File: src/rtl/mips_cpu_muldiv_pkg.sv
// ============================================================================
// Module   : mips_cpu_muldiv_pkg
// Purpose  : Shared types and helpers for the iterative MIPS mul/div unit.
// Revision : 1.0 - initial release
// ============================================================================
`default_nettype none

package mips_cpu_muldiv_pkg;

    localparam int ABS_MAXW = 64;

    typedef enum logic [2:0] {
        OP_NOP   = 3'd0,
        OP_MULT  = 3'd1,
        OP_MULTU = 3'd2,
        OP_DIV   = 3'd3,
        OP_DIVU  = 3'd4,
        OP_MTHI  = 3'd5,
        OP_MTLO  = 3'd6
    } muldiv_op_t;

    typedef enum logic [1:0] {
        ST_IDLE = 2'd0,
        ST_RUN  = 2'd1,
        ST_FIX  = 2'd2
    } state_t;

    typedef enum logic {
        STEP_MUL = 1'b0,
        STEP_DIV = 1'b1
    } step_mode_t;

    // Two's-complement negate when neg is set; callers zero-extend and
    // keep only their own width, so the result is correct modulo 2^WIDTH.
    function automatic logic [ABS_MAXW-1:0] abs_val(input logic [ABS_MAXW-1:0] v,
                                                    input logic                neg);
        return neg ? (~v + 1'b1) : v;
    endfunction

endpackage

`default_nettype wire

File: src/rtl/mips_cpu_muldiv_step.sv
// ============================================================================
// Module   : mips_cpu_muldiv_step
// Purpose  : One radix-2 step: shift-add multiply or restoring divide.
// Revision : 1.0 - initial release
// ============================================================================
`default_nettype none

module mips_cpu_muldiv_step
    import mips_cpu_muldiv_pkg::*;
#(
    parameter int WIDTH = 32
) (
    input  logic [2*WIDTH-1:0] i_acc,
    input  logic [WIDTH-1:0]   i_operand,
    input  step_mode_t         i_mode,
    output logic [2*WIDTH-1:0] o_acc
);

    logic [WIDTH:0] w_mul_sum;
    logic [WIDTH:0] w_div_shift;
    logic [WIDTH:0] w_div_diff;

    // Multiply: acc = {partial product, remaining multiplier bits}.
    assign w_mul_sum = {1'b0, i_acc[2*WIDTH-1:WIDTH]}
                     + (i_acc[0] ? {1'b0, i_operand} : {(WIDTH+1){1'b0}});

    // Divide: acc = {partial remainder, dividend bits becoming quotient}.
    assign w_div_shift = {i_acc[2*WIDTH-1:WIDTH], i_acc[WIDTH-1]};
    assign w_div_diff  = w_div_shift - {1'b0, i_operand};

    always_comb begin
        o_acc = i_acc;
        if (i_mode == STEP_MUL) begin
            o_acc = {w_mul_sum, i_acc[WIDTH-1:1]};
        end else if (!w_div_diff[WIDTH]) begin
            o_acc = {w_div_diff[WIDTH-1:0], i_acc[WIDTH-2:0], 1'b1};
        end else begin
            o_acc = {w_div_shift[WIDTH-1:0], i_acc[WIDTH-2:0], 1'b0};
        end
    end

endmodule

`default_nettype wire

File: src/rtl/mips_cpu_muldiv.sv
// ============================================================================
// Module   : mips_cpu_muldiv
// Purpose  : Iterative MULT/MULTU/DIV/DIVU unit holding architectural HI/LO.
// Revision : 1.0 - initial release
// ============================================================================
`default_nettype none

module mips_cpu_muldiv
    import mips_cpu_muldiv_pkg::*;
#(
    parameter int WIDTH = 32
) (
    input  logic             clk,
    input  logic             reset,
    input  logic             op_valid,
    input  logic [2:0]       op,
    input  logic [WIDTH-1:0] a,
    input  logic [WIDTH-1:0] b,
    output logic             busy,
    output logic             done,
    output logic [WIDTH-1:0] hi,
    output logic [WIDTH-1:0] lo
);

    localparam int CNT_W = (WIDTH > 1) ? $clog2(WIDTH) : 1;

    state_t             r_state;
    logic [CNT_W-1:0]   r_cnt;
    logic [2*WIDTH-1:0] r_acc;
    logic [WIDTH-1:0]   r_operand;
    step_mode_t         r_mode;
    logic               r_neg_lo;
    logic               r_neg_hi;
    logic               r_div_zero;
    logic [WIDTH-1:0]   r_a_raw;
    logic [WIDTH-1:0]   r_hi;
    logic [WIDTH-1:0]   r_lo;
    logic               r_done;

    muldiv_op_t            w_op;
    logic                  w_signed;
    logic [ABS_MAXW-1:0]   w_abs_a_full;
    logic [ABS_MAXW-1:0]   w_abs_b_full;
    logic [WIDTH-1:0]      w_abs_a;
    logic [WIDTH-1:0]      w_abs_b;
    logic                  w_unused_abs;
    logic [2*WIDTH-1:0]    w_step_acc;
    logic [2*WIDTH-1:0]    w_prod;
    logic [WIDTH-1:0]      w_fix_hi;
    logic [WIDTH-1:0]      w_fix_lo;

    assign w_op     = muldiv_op_t'(op);
    assign w_signed = (w_op == OP_MULT) || (w_op == OP_DIV);

    assign w_abs_a_full = abs_val(ABS_MAXW'(a), w_signed & a[WIDTH-1]);
    assign w_abs_b_full = abs_val(ABS_MAXW'(b), w_signed & b[WIDTH-1]);
    assign w_abs_a      = w_abs_a_full[WIDTH-1:0];
    assign w_abs_b      = w_abs_b_full[WIDTH-1:0];
    assign w_unused_abs = ^{w_abs_a_full, w_abs_b_full};

    mips_cpu_muldiv_step #(
        .WIDTH     (WIDTH)
    ) u_step (
        .i_acc     (r_acc),
        .i_operand (r_operand),
        .i_mode    (r_mode),
        .o_acc     (w_step_acc)
    );

    // Sign correction; most-negative / -1 falls out naturally as 0x80..0.
    assign w_prod = r_neg_lo ? (~r_acc + 1'b1) : r_acc;

    always_comb begin
        w_fix_hi = w_prod[2*WIDTH-1:WIDTH];
        w_fix_lo = w_prod[WIDTH-1:0];
        if (r_mode == STEP_DIV) begin
            if (r_div_zero) begin
                w_fix_hi = r_a_raw;
                w_fix_lo = {WIDTH{1'b1}};
            end else begin
                w_fix_lo = r_neg_lo ? (~r_acc[WIDTH-1:0] + 1'b1) : r_acc[WIDTH-1:0];
                w_fix_hi = r_neg_hi ? (~r_acc[2*WIDTH-1:WIDTH] + 1'b1)
                                    : r_acc[2*WIDTH-1:WIDTH];
            end
        end
    end

    always_ff @(posedge clk) begin
        if (reset) begin
            r_state    <= ST_IDLE;
            r_cnt      <= '0;
            r_acc      <= '0;
            r_operand  <= '0;
            r_mode     <= STEP_MUL;
            r_neg_lo   <= 1'b0;
            r_neg_hi   <= 1'b0;
            r_div_zero <= 1'b0;
            r_a_raw    <= '0;
            r_hi       <= '0;
            r_lo       <= '0;
            r_done     <= 1'b0;
        end else begin
            r_done <= 1'b0;
            case (r_state)
                ST_IDLE: begin
                    if (op_valid) begin
                        case (w_op)
                            OP_MULT, OP_MULTU: begin
                                r_acc     <= {{WIDTH{1'b0}}, w_abs_b};
                                r_operand <= w_abs_a;
                                r_mode    <= STEP_MUL;
                                r_neg_lo  <= w_signed & (a[WIDTH-1] ^ b[WIDTH-1]);
                                r_neg_hi  <= 1'b0;
                                r_cnt     <= CNT_W'(WIDTH - 1);
                                r_state   <= ST_RUN;
                            end
                            OP_DIV, OP_DIVU: begin
                                r_acc      <= {{WIDTH{1'b0}}, w_abs_a};
                                r_operand  <= w_abs_b;
                                r_mode     <= STEP_DIV;
                                r_neg_lo   <= w_signed & (a[WIDTH-1] ^ b[WIDTH-1]);
                                r_neg_hi   <= w_signed & a[WIDTH-1];
                                r_div_zero <= (b == '0);
                                r_a_raw    <= a;
                                r_cnt      <= CNT_W'(WIDTH - 1);
                                r_state    <= ST_RUN;
                            end
                            OP_MTHI: r_hi <= a;
                            OP_MTLO: r_lo <= a;
                            default: ;
                        endcase
                    end
                end
                ST_RUN: begin
                    r_acc <= w_step_acc;
                    r_cnt <= r_cnt - 1'b1;
                    if (r_cnt == '0) begin
                        r_state <= ST_FIX;
                    end
                end
                ST_FIX: begin
                    r_hi    <= w_fix_hi;
                    r_lo    <= w_fix_lo;
                    r_done  <= 1'b1;
                    r_state <= ST_IDLE;
                end
                default: r_state <= ST_IDLE;
            endcase
        end
    end

    assign busy = (r_state == ST_RUN) || (r_state == ST_FIX);
    assign done = r_done;
    assign hi   = r_hi;
    assign lo   = r_lo;

endmodule

`default_nettype wire

File: config.mk
export PLATFORM = ihp-sg13g2
export DESIGN_NAME = mips_cpu_muldiv
export DESIGN_NICKNAME = d
export VERILOG_FILES = /design/src/rtl/mips_cpu_muldiv_pkg.sv /design/src/rtl/mips_cpu_muldiv_step.sv /design/src/rtl/mips_cpu_muldiv.sv
export SDC_FILE = /design/constraint.sdc
export NUM_CORES = 1
export LEC_CHECK = 0
export BUFFER_PORTS_ARGS = -buffer_cell sg13g2_buf_4
export CAP_MARGIN = 15
export CORE_MARGIN = 20
export CORE_UTILIZATION = 36
export CTS_CLUSTER_SIZE = 5
export DETAILED_ROUTE_END_ITERATION = 12
export HOLD_SLACK_MARGIN = 0.15
export PLACE_DENSITY = 0.61
export SYNTH_ARGS = -nofsm -noshare
export SYNTH_HDL_FRONTEND = slang
export SYNTH_HIERARCHICAL = 1
export SYNTH_SLANG_ARGS = --single-unit
File: constraint.sdc
create_clock -name clk -period 5.95 [get_ports clk]
set_clock_uncertainty 0.05 [all_clocks]
set_input_delay 0.8925 -clock clk [delete_from_list [all_inputs] [get_ports clk]]
set_output_delay 0.8925 -clock clk [all_outputs]
set_load 0.01 [all_outputs]
### Word-level counts from Yosys, hierarchy flattened

Cells that the tools add are included.

| word-level totals | value |
|---|---|
| logic and storage cells | 94 |
| output and inout port bits | 66 |
| input port bits | 70 |
| bits in registers | 204 |

| cells by class | value |
|---|---|
| equal/unequal tests | 14 |
| bitwise operators | 9 |
| reductions and logical operators | 19 |
| add/sub/neg operators | 8 |
| muxes and demuxes | 32 |

Operators by type and width:

| cell | number |
|---|---|
| $mux W32 | 13 |
| $mux W64 | 4 |
| $pmux W64 S2 | 2 |
| $pmux W32 S2 | 3 |
| $add A32 B1 Y32 const B | 4 |
| $not A32 Y32 | 4 |
| $add A64 B1 Y64 const B | 1 |
| $not A64 Y64 | 1 |
| $add A32 B33 Y33 | 1 |
| $sub A33 B32 Y33 | 1 |
| $logic_not A32 Y1 | 1 |
| $reduce_and A3 Y1 | 8 |
| $mux W5 | 2 |
| $pmux W5 S2 | 1 |
| $eq A3 B3 Y1 const B | 3 |
| $eq A3 B2 Y1 const B | 2 |
| $mux W2 | 3 |
| $ne A2 B2 Y1 const B | 3 |
| $reduce_bool A2 Y1 | 3 |
| $logic_not A5 Y1 | 1 |
| $sub A5 B1 Y5 const B | 1 |
| $ne A2 B1 Y1 const B | 2 |
| $pmux W1 S2 | 2 |
| $pmux W2 S2 | 1 |
| 11 further kinds | 15 |

### Logic depth before layout (Yosys ltp)

Gate-level depths: netlist of the first run.

| logic depth | value |
|---|---|
| depth after elaboration | 7 |
| gate-level depth with buffers | 21 |

### By module

Netlist of the first run, hierarchy kept.

Modules (own cells, without submodules):

| module | seq. area each (sq um) | cells an instance | area each (sq um) | instances |
|---|---|---|---|---|
| mips_cpu_muldiv | 9993.7 | 1977 | 27139.0 | 1 |
| mips_cpu_muldiv_step | 0.0 | 856 | 8469.1 | 1 |

### Worst setup path before layout of the first run

OpenSTA, ideal clock, no wires.

| path | value |
|---|---|
| path kind | register to register |
| from | register r_acc[32] |
| to | register r_acc[63] |
| cell stages (with the launch flop) | 18 |
| setup slack | 3485 ps |
| library setup time | 119 ps |
| arrival time | 2297 ps |
| period minus slack after synthesis | 2465 ps |
| buffers on the path | 1 |
| cell sequence | dfrbpq_1 > buf_8 > a21o_1 > a221oi_1 > nor3_1 > a221oi_1 > o21ai_1 > a21o_2 > a221oi_1 > nor4_1 > nor4_2 > a21oi_1 > nor3_2 > nand3b_1 > nand4_1 > mux2_1 > a22oi_1 > inv_1 |

| between the ends | value |
|---|---|
| word-level cells in the longest chain between the ends | 4 |

Ends and longest elaborated chain:

| what | line | text |
|---|---|---|
| start: declaration | mips_cpu_muldiv.sv:29 | `logic [2*WIDTH-1:0] r_acc;` |
| start signal: assignment | mips_cpu_muldiv.sv:109 | `r_acc <= {{WIDTH{1'b0}}, w_abs_b};` |
| start signal: assignment | mips_cpu_muldiv.sv:118 | `r_acc <= {{WIDTH{1'b0}}, w_abs_a};` |
| start signal: assignment | mips_cpu_muldiv.sv:135 | `r_acc <= w_step_acc;` |
| $sub A33 B32 Y33 | mips_cpu_muldiv_step.sv:29 | `assign w_div_diff = w_div_shift - {1'b0, i_operand};` |
| $mux W64 | mips_cpu_muldiv_step.sv:35 | `end else if (!w_div_diff[WIDTH]) begin` |
| $mux W64 (*) | mips_cpu_muldiv_step.sv:33 | `if (i_mode == STEP_MUL) begin` |
| via w_step_acc[63] | mips_cpu_muldiv.sv:47 | `logic [2*WIDTH-1:0] w_step_acc;` |
| $pmux W64 S2 (*) | mips_cpu_muldiv.sv:104 | `case (r_state)` |

The timed path passes the listed nets; every way through them passes the cells marked *.
A chain may end at the register's enable or synchronous reset.

### Worst setup path after layout of the first run

| path | value |
|---|---|
| from | register r_acc[31] |
| to | register r_acc[53] |

| between the ends | value |
|---|---|
| word-level cells in the longest chain between the ends | 4 |

Ends and longest elaborated chain:

| what | line |
|---|---|
| $sub A33 B32 Y33 | mips_cpu_muldiv_step.sv:29 |
| $mux W64 | mips_cpu_muldiv_step.sv:35 |
| $mux W64 | mips_cpu_muldiv_step.sv:33 |
| via w_step_acc[53] | mips_cpu_muldiv.sv:47 |
| $pmux W64 S2 | mips_cpu_muldiv.sv:104 |

The timed path passes the listed nets, and every way through them passes these cells.

==> out/results.ini, run 1 <==
[critical_path]
cp-endpoint=r_acc[53]$_SDFFE_PP0P_
path_buf_inv=3
ff2ff_path_depth=18
critPathArrivalTime_ns=3.53
slowest_delay_ns=0.42
r2r_end=r_acc[53]$_SDFFE_PP0P_
crit_type=flip-flop to flip-flop
cp.required_ns=6.06
cp_num_cells=18
cpMaxStageDelayCell=a221oi_1
rrSetupSlack_ns=2.53
start_kind=flip-flop
cpMostUsedCell=o21ai_1
cp-startpoint=r_acc[31]$_SDFFE_PP0P_
path_delay_family=compound AO/OA/AOI/OAI gates
crit_chain=nand2b_1 -> a221oi_1 -> nor4_1 -> o21ai_1 -> nand4_1 -> a221oi_1 -> o21ai_1 -> nand3_1 -> nand3_1 -> o21ai_1 -> xnor2_1 -> buf_1 -> buf_1 -> nand2_1 -> xor2_1 -> a21oi_1 -> a22oi_1 -> inv_1
crit_path_end_kind=flip-flop
r2r-start=r_acc[31]$_SDFFE_PP0P_
path_max_fanout=7

[drt]
drtIter0Drc=1731
antenna_left=0
wirelength_um=106000
viasPerCell=6.92
post-route-drc-count=0
vias=21775
firstDrtPassIters=6
wl_per_cell_um=33.8

[cts]
htreeDepth=3
post-cts-setup-buffers=0
post_cts_resized=0
clk_pin_slew_ns=0.02
cts.path.max_buffers=3
cts_buffers=50
cts.sinks=204
cts_hold_buf=0
root_buffer=buf_16
clock_latency_ns=0.29
cts_tree=built

[global_routing]
grt_pass1_wl_um=156000
grt_overflow=0
grt_max_degree=9
antenna_found_initial=0
gr-usage-all-layers_pct=10.7
grt_pass1_vias=20629

[synth]
synth_compound_area_share_pct=20.7
synth_cell_types=35
avgSynthCellArea_um2=12.6
synthXorXnorAreaFrac_pct=8.76
ys_seq_area_share_pct=28.1
synth_simple_gate_area_share_pct=28.3
synth_comb_area_leader=simple AND/OR/NAND/NOR gates
syn_area_mm2=0.0356
yosys-mux-area-fraction_pct=3.77
synth-seq-cells=204
netlist_instances=2833
ys.warnings.count=4

[floorplan]
rows=82
tap-cell-count=0
die_w_um=355
io-pin-count=136
start_util_pct=36.6
chipHeight_um=355
dieArea_mm2=0.126
core_mm2=0.0973

[pwr]
vdd_drop_max_v=0.00356
netSwitchingPower_w=0.00114
internal-power_w=0.00366
leakagePower_nw=3730
power_density_mw_per_mm2=118
seqPwrFrac_pct=42.3
swShare_pct=23.7
pwr-share-comb_pct=16.9
power_frac_clock_pct=40.8

[cells_and_area]
final-instance-count-excl-fill=3146
drive_above_1_share_pct=6.68
n_antenna_cell=0
nets=3210
areaGrowthSynthToFinish_pct=14.2

[placement]
place_inst=3088
gp_congestion=0.562
place.port_buffers=135
place_hpwl_um=87000

[min_path]
hold_path_class=flip-flop to flip-flop

[job]
maxCapViolations=0

[timing]
worst_pin_slew_ns=0.910
fin_crit_sh_pct=57.5
max_freq_mhz=292
slew_headroom_pct=63.7
drv_fanout=0
drv_slew=0
fin_crit_ns=3.42
grt_setup_unrepaired=false
setup_viol=0
finalHoldViolCount=0
fin_setup_tns_ns=0

[run_status]
status=completed

==> kinds of logic (layout without fill, tap and decap cells) <==
logic type	Yosys count	after routing
flops	204	204
other cells	1	204
simple gates	1131	1131
mux	74	74
compound gates	721	721
buf+inv	487	597
xor+xnor	215	215
==> through the flow <==
| step | hold WS [ns] | power [W] | area, um^2 | util (%) | setup WS (ns) |
|---|---|---|---|---|---|
| 3_3_place_gp | 0.240 | 0.00283 | 38100 | 39.1 | 2.69 |
| 6_report | 0.247 | 0.00480 | 40700 | 41.8 | 2.53 |
| 4_1_cts | 0.248 | 0.00479 | 40700 | 41.8 | 2.56 |
| 2_1_floorplan | 0.214 | 0.00258 | 37100 | - | 3.48 |
| 3_5_place_dp | 0.242 | 0.00284 | 38100 | 39.1 | 2.57 |
| 5_1_grt | 0.265 | 0.00495 | 40700 | 41.8 | 2.20 |
==> flip-flops by register name, indices dropped and copies added, names as in the netlist <==
register    cells
hi             32
r_a_raw        32
done            1
r_neg_lo        1
r_acc          64
r_div_zero      1
r_state         2
r_mode          1
r_operand      32
r_neg_hi        1
r_cnt           5
lo             32
==> cell type report <==
cell class | instances | area [um^2]
Fill cell | 6169 | 56600
Multi-Input combinational cell | 2141 | 21900
Sequential cell | 204 | 9990
Timing Repair Buffer | 432 | 4120
Clock buffer | 57 | 2590
Tie cell | 204 | 1480
Inverter | 107 | 582
Clock inverter | 1 | 5.44
==> worst min path at each step <==
| stage | to | cells after the start | start |
|---|---|---|---|
| 2_1_floorplan | r_operand[13]$_SDFFE_PP0P_ | 2 | r_operand[13]$_SDFFE_PP0P_ |
| 3_3_place_gp | r_a_raw[27]$_SDFFE_PP0P_ | 2 | r_a_raw[27]$_SDFFE_PP0P_ |
| 3_5_place_dp | r_a_raw[28]$_SDFFE_PP0P_ | 2 | r_a_raw[28]$_SDFFE_PP0P_ |
| 4_1_cts | r_a_raw[28]$_SDFFE_PP0P_ | 2 | r_a_raw[28]$_SDFFE_PP0P_ |
| 5_1_grt | r_a_raw[5]$_SDFFE_PP0P_ | 2 | r_a_raw[5]$_SDFFE_PP0P_ |
| 6_report | r_a_raw[19]$_SDFFE_PP0P_ | 2 | r_a_raw[19]$_SDFFE_PP0P_ |
==> cells in the mapped netlist (all sizes together) <==
cell type | count | area (um^2)
nor2b | 56 | 508
a21oi | 249 | 2260
and4 | 13 | 189
dfrbpq | 204 | 9990
a22oi | 85 | 922
xnor2 | 132 | 1920
nand4 | 50 | 544
nand2 | 290 | 2100
or2 | 42 | 381
nand3b | 15 | 191
and2 | 56 | 508
and3 | 31 | 394
or4 | 17 | 247
mux2 | 74 | 1340
nor3 | 97 | 909
buf | 380 | 3110
or3 | 16 | 203
a221oi | 88 | 1280
tiehi | 1 | 7.26
xor2 | 83 | 1200
nand3 | 103 | 934
inv | 107 | 582
o21ai | 246 | 2230
nor2 | 217 | 1580
nand2b | 69 | 631
a21o | 53 | 675
nor4 | 59 | 762
==> cell usage in the layout (no fill, tap or decap), drive strengths merged <==
master	count
a21o	53
a21oi	249
a221oi	88
a22oi	85
and2	56
and3	31
and4	13
buf	489
dfrbpq	204
inv	108
mux2	74
nand2	290
nand2b	69
nand3	103
nand3b	15
nand4	50
nor2	217
nor2b	56
nor3	97
nor4	59
o21ai	246
or2	42
or3	16
or4	17
tiehi	204
xnor2	132
xor2	83
==> power groups by stage <==
stage | clock network, W | registers [W] | logic, W
detailed placement | 0 | 0.00204 | 0.000794
CTS | 0.00196 | 0.00203 | 0.000799
floorplan | 0 | 0.00201 | 0.000579
global placement | 0 | 0.00204 | 0.000785
global route | 0.00203 | 0.00204 | 0.000884
finish | 0.00196 | 0.00203 | 0.000814
==> layer usage <==
layer	vias to the layer above	GRT usage, %	wire [um]
Metal3	1260	17.9	48600
Metal5	-	0.156	896
Metal2	10145	24.7	47800
Metal4	62	0.733	9040
Metal1	10308	-	-
==> tightest hold or removal path: stages (launching register included) <==
cell and delay (ns):
dfrbpq_1 0.17, nand2_1 0.03, a21oi_1 0.05
(Power assumes the default switching activity.)
==> inputs of run 2 (changes only) <==
Settings changed: ABC_AREA from default to 1.
Clock period 5.95 ns to 3.2 ns, I/O delays scaled along.
==> out/results.ini, run 2 <==
[pwr]
pwr-share-comb_pct=19.4  ; +2.5 points
power_frac_clock_pct=39.5  ; -1.3 points
swShare_pct=24.3  ; +0.66 points
seqPwrFrac_pct=41.0  ; -1.3 points
leakagePower_nw=3100  ; -17%
internal-power_w=0.00696  ; +90%
power_density_mw_per_mm2=217  ; +84%
netSwitchingPower_w=0.00224  ; +97%
vdd_drop_max_v=0.00696  ; +96%
power.total_w=0.00920  ; +92%

[min_path]
hold_path_class=flip-flop to flip-flop

[cells_and_area]
postLayoutCellArea_mm2=0.0423  ; +4.0%
top_register=r_acc
drive_above_1_share_pct=10.8  ; +4.2 points
n_antenna_cell=0  ; unchanged
mostFrequentLayoutCell=buf_1
areaGrowthSynthToFinish_pct=31.1
nets=3711  ; +16%
largest_reg_flops=64  ; unchanged
layout_common_cells=679 x buf_1, 384 x a21oi_1, 367 x o21ai_1
n_fill_cell=5364  ; -13%

[timing]
setup_viol=33  ; +33
drv_fanout=0  ; unchanged
finalHoldViolCount=0  ; unchanged
fin_ws_ns=-0.346  ; -2.88 ns
drv_slew=0  ; unchanged
fin_setup_tns_ns=-6.62  ; -6.62 ns
hold_ws_ns=0.200  ; -0.0469 ns
slew_headroom_pct=76.5  ; +13 points
fin_crit_ns=3.55  ; +0.125 ns
max_freq_mhz=282  ; -3.5%
grt_setup_unrepaired=true
worst_pin_slew_ns=0.589  ; -0.321 ns
fin_crit_sh_pct=111  ; +53 points

[drt]
wirelength_um=106000  ; -0.40%
viasPerCell=6.25  ; -9.7%
wl_metal4_um=12200  ; +35%
route.metal3.wl_um=42700  ; -12%
post-route-drc-count=0  ; unchanged
vias=22782  ; +4.6%
drtIter0Drc=1709  ; -1.3%
wl_per_cell_um=29.0  ; -14%
antenna_left=0  ; unchanged
wl_metal2_um=51000  ; +6.5%
firstDrtPassIters=5  ; -1

[synth]
yosys.area.top_type=dfrbpq_1
ys.warnings.count=4  ; unchanged
synth_top_flop_cell=dfrbpq_1
netlist_instances=2774  ; -2.1%
syn_area_mm2=0.0323  ; -9.4%
synth_cell_types=33  ; -5.7%
netlist.area_leader.share_pct=31.0  ; +2.9 points
avgSynthCellArea_um2=11.6  ; -7.4%
synthTopCellsByArea=dfrbpq_1 31%, a21oi_1 11%, o21ai_1 10%, nand2_1 9.2%, nand3_1 5.3%
synth-seq-cells=204  ; unchanged
synth_commonest_cells=409 x a21oi_1, 409 x nand2_1, 367 x o21ai_1
ys_seq_area_share_pct=31.0  ; +2.9 points

[placement]
gp_congestion=0.537  ; -4.5%
place.port_buffers=135  ; unchanged
dpl_cell_area_mm2=0.0364  ; -4.4%
pre_cts_slack_ns=-0.154  ; -2.72 ns
place_hpwl_um=80500  ; -7.5%

[global_routing]
grt_overflow=0  ; unchanged
gr-usage-all-layers_pct=11.8  ; +1.1 points
antenna_found_initial=0  ; unchanged
grt_pass1_wl_um=158000  ; +1.3%
grt_pass1_vias=21585  ; +4.6%
grt_max_degree=9  ; unchanged

[critical_path]
rrSetupSlack_ns=-0.35  ; -2.88 ns
cp.required_ns=3.29  ; -2.77 ns
slowest_delay_ns=0.20  ; -0.22 ns
path_max_fanout=3  ; -4
r2r-start=r_acc[32]$_SDFFE_PP0P_
r2r_end=r_acc[61]$_SDFFE_PP0P_
ff2ff_path_depth=39  ; +21
crit_path_end_kind=flip-flop
cp-endpoint=r_acc[61]$_SDFFE_PP0P_
crit_type=flip-flop to flip-flop
cp-startpoint=r_acc[32]$_SDFFE_PP0P_
start_kind=flip-flop
critPathArrivalTime_ns=3.64  ; +0.11 ns
cpMaxStageDelayCell=dfrbpq_2
cpMostUsedCell=nand2_2

[cts]
root_buffer=buf_16
cts_hold_buf=0  ; unchanged
cts.sinks=204  ; unchanged
clock_latency_ns=0.27  ; -0.02 ns
cts_buffers=50  ; unchanged
clk_pin_slew_ns=0.02  ; about the same
htreeDepth=3  ; unchanged
cts.path.max_buffers=3  ; unchanged
cts_tree=built

[floorplan]
dieArea_mm2=0.115  ; -8.3%
rows=78  ; -4.9%
die_w_um=339  ; -4.3%
tap-cell-count=0  ; unchanged
chipHeight_um=339  ; -4.3%
start_util_pct=36.6  ; about the same
io-pin-count=136  ; unchanged
core_mm2=0.0882  ; -9.4%

[job]
maxCapViolations=0  ; unchanged

[run_status]
status=finished with violations
violations=setup timing

-- run 2: cell count changes after synthesis, moves of 45 or more --
| cell | delta |
|---|---|
| mux2_1 | -74 |
| xor2_1 | -63 |
| a21o_1 | -45 |
| buf_1 | -85 |
| nor4_1 | -47 |
| a21oi_1 | +160 |
| nand2_1 | +119 |
| and2_1 | -52 |
| a221oi_1 | -86 |
| inv_1 | +155 |
| o21ai_1 | +121 |
| nand3_1 | +87 |
| buf_2 | -57 |
-- run 2: timing repair --
item / CTS / global route
pin swaps: 18 / 37
setup endpoints to repair: 33 / 34
resized for setup: 48 / 84
cloned: 0 / 0
setup buffers: 440 / 58
-- run 2: cell type report --
cell class / count / area [um^2] / area share [%]
Sequential cell: 204 / 10000 / 23.6
Inverter: 273 / 1540 / 3.64
Timing Repair Buffer: 850 / 7610 / 18.0
Multi-Input combinational cell: 2058 / 19100 / 45.1
Clock buffer: 57 / 2590 / 6.11
Tie cell: 204 / 1480 / 3.50
Clock inverter: 1 / 5.44 / 0.0129
-- run 2: cell families (layout without fill, tap and decap cells) --
logic type	Yosys count	in the layout	synth area share, %
simple gates	1079	1079	28.0
compound gates	871	871	25.1
buf+inv	511	1181	11.1
flops	204	204	31.0
xor+xnor	108	108	4.86
other cells	1	204	0.0225
-- run 2: how the worst min path moves through the flow --
stage / start / to / slack, ns / cells past startpoint
after floorplan: r_cnt[4]$_SDFFE_PP0P_ / r_state[1]$_SDFFE_PP0P_ / 0.19 / 1
after global placement: r_cnt[4]$_SDFFE_PP0P_ / r_state[1]$_SDFFE_PP0P_ / 0.20 / 1
after detailed placement: r_cnt[4]$_SDFFE_PP0P_ / r_state[1]$_SDFFE_PP0P_ / 0.20 / 1
after CTS: r_cnt[4]$_SDFFE_PP0P_ / r_state[1]$_SDFFE_PP0P_ / 0.21 / 1
after global routing: r_cnt[4]$_SDFFE_PP0P_ / r_state[1]$_SDFFE_PP0P_ / 0.23 / 1
final: r_cnt[4]$_SDFFE_PP0P_ / r_state[1]$_SDFFE_PP0P_ / 0.20 / 1
-- run 2: routing by layer --
| layer | GRT usage [%] | vias up | share of wire (%) |
|---|---|---|---|
| Metal1 | - | 10951 | - |
| Metal3 | 16.7 | 1346 | 40 |
| Metal4 | 2.59 | 22 | 12 |
| Metal2 | 29.4 | 10463 | 48 |
| Metal5 | 0 | - | 0.068 |
-- run 2: stage by stage --
stage,instances,util [%]
after floorplan,2977,-
after global placement,3232,41.3
after detailed placement,3232,41.3
after CTS,3712,48.0
after global routing,3647,48.0
final,3647,48.0
-- run 2: critical path: cells and delay by family (launching register included) --
| family | cells | cell delay [ns] |
|---|---|---|
| buf+inv | 3 | 0.19 |
| flops | 1 | 0.20 |
| simple gates | 34 | 2.80 |
| compound gates | 2 | 0.19 |
-- run 2: power by group through the flow --
stage | logic, W | registers [W] | clock network (W)
2_1_floorplan | 0.000923 | 0.00375 | 0
3_3_place_gp | 0.00141 | 0.00379 | 0
3_5_place_dp | 0.00143 | 0.00379 | 0
4_1_cts | 0.00163 | 0.00377 | 0.00363
5_1_grt | 0.00195 | 0.00379 | 0.00375
6_report | 0.00179 | 0.00377 | 0.00364
